===== src/rtl/pipe_pkg.sv =====
// pipe_pkg: shared constants, select-width helper and beat layout for the
// pipe_sel_stage slice.
//   DEF_WIDTH / DEF_NUM_IN : default channel width and channel count
//   clog2()                : select width for a channel count (minimum 1)
//   beat_t, BEAT_*_OFS     : held beat = {data, sel_err}, sel_err in bit 0
package pipe_pkg;

  localparam int unsigned DEF_WIDTH  = 32;
  localparam int unsigned DEF_NUM_IN = 4;

  // Field offsets of a beat flattened into a WIDTH+1 vector.
  localparam int unsigned BEAT_ERR_OFS  = 0;
  localparam int unsigned BEAT_DATA_OFS = 1;

  typedef struct packed {
    logic [DEF_WIDTH-1:0] data;
    logic                 sel_err;
  } beat_t;

  // Ceiling log2, never below 1 so a 2:1 select still has one bit.
  function automatic int unsigned clog2(input int unsigned n);
    int unsigned r;
    r = 1;
    while ((32'd1 << r) < n) r = r + 1;
    return r;
  endfunction

endpackage


===== src/rtl/pipe_sel_stage_mux_n.sv =====
// mux_n: combinational NUM_IN:1 channel select, WIDTH bits per channel.
// An out-of-range select yields all-zero data with sel_err_c set.
// Ports:
//   in_data   [NUM_IN*WIDTH] packed channels, channel k at [k*WIDTH +: WIDTH]
//   sel       [SEL_W]        channel index
//   data_c    [WIDTH]        selected channel (combinational)
//   sel_err_c                sel >= NUM_IN (combinational)
module mux_n
  import pipe_pkg::*;
#(
  parameter int unsigned  WIDTH  = DEF_WIDTH,
  parameter int unsigned  NUM_IN = DEF_NUM_IN,
  localparam int unsigned SEL_W  = clog2(NUM_IN)
) (
  input  logic [NUM_IN*WIDTH-1:0] in_data,
  input  logic [SEL_W-1:0]        sel,
  output logic [WIDTH-1:0]        data_c,
  output logic                    sel_err_c
);

  // Unmatched select falls through to the zero/error defaults.
  always_comb begin
    data_c    = '0;
    sel_err_c = 1'b1;
    for (int unsigned k = 0; k < NUM_IN; k++) begin
      if (sel == SEL_W'(k)) begin
        data_c    = in_data[k*WIDTH +: WIDTH];
        sel_err_c = 1'b0;
      end
    end
  end

endmodule


===== src/rtl/pipe_sel_stage.sv =====
// pipe_sel_stage: valid/ready pipeline stage that captures one selected
// input channel per accepted beat.
// Build option: PIPE_SEL_SKID_EN adds a second (skid) entry so in_ready is
// a register output and full throughput holds under output stalls; without
// it the stage is a single register with in_ready passing out_ready through.
// Ports:
//   clk, rst (async, active-low)
//   in_data [NUM_IN*WIDTH], sel [SEL_W], in_valid -> in_ready
//   flush        synchronous discard of every held beat
//   out_data [WIDTH], out_sel_err, out_valid <- out_ready
module pipe_sel_stage
  import pipe_pkg::*;
#(
  parameter int unsigned  WIDTH  = DEF_WIDTH,
  parameter int unsigned  NUM_IN = DEF_NUM_IN,
  localparam int unsigned SEL_W  = clog2(NUM_IN)
) (
  input  logic                    clk,
  input  logic                    rst,
  input  logic [NUM_IN*WIDTH-1:0] in_data,
  input  logic [SEL_W-1:0]        sel,
  input  logic                    in_valid,
  output logic                    in_ready,
  input  logic                    flush,
  output logic [WIDTH-1:0]        out_data,
  output logic                    out_sel_err,
  output logic                    out_valid,
  input  logic                    out_ready
);

  localparam int unsigned BEAT_W = WIDTH + 1;

  logic [WIDTH-1:0]  mux_data;
  logic              mux_err;
  logic [BEAT_W-1:0] in_beat;
  logic [BEAT_W-1:0] out_beat;
  logic              in_xfer;

  mux_n #(
    .WIDTH  (WIDTH),
    .NUM_IN (NUM_IN)
  ) u_mux (
    .in_data   (in_data),
    .sel       (sel),
    .data_c    (mux_data),
    .sel_err_c (mux_err)
  );

  assign in_beat     = {mux_data, mux_err};
  assign in_xfer     = in_valid && in_ready;
  assign out_data    = out_beat[BEAT_DATA_OFS +: WIDTH];
  assign out_sel_err = out_beat[BEAT_ERR_OFS];

`ifdef PIPE_SEL_SKID_EN

  logic              skid_valid;
  logic [BEAT_W-1:0] skid_beat;
  logic              out_free;

  // Skid register gates acceptance, so in_ready never depends on out_ready.
  assign in_ready = !skid_valid && !flush;
  assign out_free = !out_valid || out_ready;

  // Occupancy: skid only fills while the output slot is stalled.
  always_ff @(posedge clk or negedge rst) begin
    if (!rst) begin
      out_valid  <= 1'b0;
      skid_valid <= 1'b0;
    end else if (flush) begin
      out_valid  <= 1'b0;
      skid_valid <= 1'b0;
    end else if (out_free) begin
      if (skid_valid) begin
        out_valid  <= 1'b1;
        skid_valid <= 1'b0;
      end else begin
        out_valid  <= in_xfer;
      end
    end else if (in_xfer) begin
      skid_valid <= 1'b1;
    end
  end

  // Payload: skid entry is older than any new beat, so it is promoted first.
  always_ff @(posedge clk or negedge rst) begin
    if (!rst) begin
      out_beat  <= '0;
      skid_beat <= '0;
    end else if (!flush) begin
      if (out_free) begin
        if (skid_valid) out_beat <= skid_beat;
        else if (in_xfer) out_beat <= in_beat;
      end else if (in_xfer) begin
        skid_beat <= in_beat;
      end
    end
  end

`else

  logic out_xfer;

  // Accept whenever the held beat is absent or leaving this cycle.
  assign in_ready = (!out_valid || out_ready) && !flush;
  assign out_xfer = out_valid && out_ready;

  always_ff @(posedge clk or negedge rst) begin
    if (!rst) begin
      out_valid <= 1'b0;
    end else if (flush) begin
      out_valid <= 1'b0;
    end else if (in_xfer) begin
      out_valid <= 1'b1;
    end else if (out_xfer) begin
      out_valid <= 1'b0;
    end
  end

  // in_xfer is already suppressed by flush.
  always_ff @(posedge clk or negedge rst) begin
    if (!rst) begin
      out_beat <= '0;
    end else if (in_xfer) begin
      out_beat <= in_beat;
    end
  end

`endif

endmodule

===== config.mk =====
export PLATFORM = ihp-sg13g2
export DESIGN_NAME = pipe_sel_stage
export DESIGN_NICKNAME = d
export VERILOG_FILES = /design/src/rtl/pipe_pkg.sv /design/src/rtl/pipe_sel_stage_mux_n.sv /design/src/rtl/pipe_sel_stage.sv
export SDC_FILE = /design/constraint.sdc
export NUM_CORES = 1
export LEC_CHECK = 0
export ABC_AREA = 1
export BUFFER_PORTS_ARGS = -buffer_cell sg13g2_buf_1
export CAP_MARGIN = 15
export CORE_AREA = 18 18 119 122
export CTS_BUF_LIST = sg13g2_buf_16
export DETAILED_ROUTE_END_ITERATION = 6
export DIE_AREA = 0 0 137 140
export GPL_TIMING_DRIVEN = 0
export PLACE_DENSITY = 0.82
export SKIP_LAST_GASP = 1
export SLEW_MARGIN = 20
export SYNTH_ARGS = -nofsm -noshare
export SYNTH_HDL_FRONTEND = slang
export SYNTH_SLANG_ARGS = --single-unit

===== constraint.sdc =====
create_clock -name clk -period 1.1 [get_ports clk]
set_clock_uncertainty 0.15 [all_clocks]
set_input_delay 0 -clock clk [delete_from_list [all_inputs] [get_ports clk]]
set_output_delay 0 -clock clk [all_outputs]
set_load 0.02 [all_outputs]

==> qor.yml <==
routing:
  wl_metal2_mm: 10.3
  num_vias: 3912
  metal4WireLength_mm: 1.94
  first_pass_iters: 5
  drt-wirelength-per-cell_um: 29.7
  drt-vias-per-instance: 5.83
  drc: 0
  wl_mm: 20.0
  wl_metal3_mm: 7.66
  first_iter_violations: 405
  ant_nets: 0
cts:
  clkLatencyLatePin_ns: 0.16
  clock-root-buffer: "buf_16"
  cts_buffers: 9
  cts_tree: "done"
  htree_levels: 3
  cts_buffer_depth: 2
  clkSinkCount: 33
  clk_pin_slew_ns: 0.02
timing:
  fin_crit_sh: 0.994
  slew_viol_final: 0
  fanout_violations: 0
  rsz0062_at_grt: "true"
  fin_setup_tns_ns: 0
  finalCriticalPeriod_ns: 1.09
  fmax_mhz: 914
  setup_viol: 0
  hold_viol_final: 0
  slew_headroom: 0.894
  worstMarginPinSlew_ns: 0.265
global_routing:
  grt_pass1_vias: 3708
  gr-total-overflow: 0
  grt.total_usage: 0.138
  grt_pass1_wl_mm: 28.5
  antenna_found_initial: 0
  grt_max_degree: 9
setup_path:
  critPathLaunchType: "flop"
  reg2reg_from: "out_valid$_DFFE_PN0P_"
  rr_worst_depth: 9
  required_ns: 0.99
  worstPathArrival_ns: 0.98
  worstSetupPathType: "flop to flop"
  ff2ff_setup_slack_ns: 0.006
  critPathMaxFanout: 8
  crit_path_end_kind: "flop"
  r2r_end: "out_beat[18]$_DFFE_PN0P_"
floorplanning:
  die_w_um: 137
  start_util: 0.456
  taps: 0
  ios: 170
  dieArea_um2: 19200
  rows: 27
  fp.dieH_um: 140
  coreArea_um2: 10200
finish:
  drive_above_1_share: 0.170
  multi_input_area_um2: 2610
  nets: 801
  antennaDiodeCount: 0
  fin_area_um2: 8270
  nFillCells: 415
  synthToLayoutAreaGrowth_pct: 77.0
  seq_area_um2: 1620
logic_synthesis:
  synth_common_cells: "nand2_1 (96), nand3_1 (95), nor2_1 (56)"
  syn-cell-area_um2: 4670
  synth_ff_type: "dfrbpq_1"
  synth_fp_nets: 500
  yosys.area.top_type: "dfrbpq_1"
  netlist.area_leader.share: 0.346
  syn_inst: 365
  ys_warn_count: 1
  synth.avg_cell_area_um2: 12.8
  ys_top_cells_by_area: "dfrbpq_1 (35%), nand3_1 (18%), nand2_1 (15%)"
  yosysMostFrequentCell: "nand2_1"
  ys_seq_area_frac: 0.346
  ys_ff_latch: 33
  yosysUniqueCellTypes: 16
worst_hold_path:
  min_from: "in_data[121]"
  hold-path-cell-count: 5
  hp-class: "input pin to flop"
  min_to: "out_beat[26]$_DFFE_PN0P_"
pwr:
  power_leakage_uw: 0.213
  p_per_area_nw_per_um2: 579
  irDropWorstVdd_v: 0.0194
outcome:
  status: "finished, final reports clean"
place:
  portBuffers: 168
  dp_hpwl_mm: 13.6
  dpl_cell_area_um2: 6140
  place_congestion: 0.604
run:
  drv_cap: 0
worst max path at each step:
stage	start	endpoint	slack [ns]	cells past startpoint
after floorplan	out_valid$_DFFE_PN0P_	out_beat[10]$_DFFE_PN0P_	0.13	6
after global placement	rst	out_beat[28]$_DFFE_PN0P_	-0.08	1
after detailed placement	out_valid$_DFFE_PN0P_	out_beat[28]$_DFFE_PN0P_	-0.40	7
after CTS	out_valid$_DFFE_PN0P_	out_beat[28]$_DFFE_PN0P_	-0.002	8
after global routing	out_valid$_DFFE_PN0P_	out_beat[16]$_DFFE_PN0P_	-0.04	9
final	out_valid$_DFFE_PN0P_	out_beat[18]$_DFFE_PN0P_	0.006	9
repair_timing:
action                                 CTS  global route
setup buffers                            7             3
gates resized for setup                 24            30
setup endpoints to repair               32            31
pin swaps                                0             3
hold buffers                            78             0
endpoints found under the hold margin   33             0
cells in the final DEF (no fill, tap or decap), types with 5 or more instances in the layout:
master,n
buf_8,11
nand3_1,95
a21oi_1,5
nor2_1,44
nor2_2,23
a21oi_2,29
buf_1,194
nand2_1,96
buf_16,16
dlygate4sd3_1,78
dfrbpq_1,32
buf_2,30
inv_1,11
worst max-delay path: stages, from the launching register on:
cell	delay (ns)
dfrbpq_2	0.18
nand2_2	0.04
nand3_1	0.11
buf_2	0.11
inv_4	0.04
buf_16	0.08
buf_16	0.07
buf_16	0.07
nor2_2	0.03
a21oi_2	0.07
kinds of logic (layout without fill, tap and decap cells):
family,Yosys count,after routing,synth area share
flops,33,33,0.346
simple gates,260,260,0.451
buf+inv,37,343,0.102
compound gates,34,34,0.0998
other cells,1,1,0.00155
metrics by stage:
step / hold WS, ns / power [uW] / instances / worst slack [ns] / utilization
2_1_floorplan: -0.0973 / 2410 / 365 / 0.134 / -
3_3_place_gp: -0.00417 / 2740 / 533 / -0.0843 / 0.575
3_5_place_dp: 0.00567 / 2800 / 568 / -0.404 / 0.600
4_1_cts: 0.000134 / 4680 / 669 / -0.00240 / 0.783
5_1_grt: 0.0112 / 4940 / 671 / -0.0401 / 0.808
6_report: 0.00417 / 4790 / 671 / 0.00611 / 0.808
layout make-up:
class,count,area share
Multi-Input combinational cell,294,0.316
Clock inverter,7,0.00461
Inverter,7,0.00614
Timing Repair Buffer,290,0.367
Buffer,30,0.0597
Sequential cell,33,0.196
Clock buffer,9,0.0494
Tie cell,1,0.000878
state kept, by name, indices dropped and copies added, names as in the netlist:
| register | count |
|---|---|
| out_beat | 32 |
| out_valid | 1 |
power by group:
part,switching (uW),total [uW],internal [uW]
registers,79.8,1920,1840
clock network,484,1690,1210
logic,612,1180,565
total,1180,4790,3610
metal layers:
metal | track usage | vias to the layer above | share of wire
Metal5 | 0 | - | 0.00025
Metal4 | 0.0173 | 4 | 0.097
Metal3 | 0.182 | 278 | 0.38
Metal2 | 0.385 | 1792 | 0.52
Metal1 | - | 1838 | -
(Power assumes the default switching activity.)
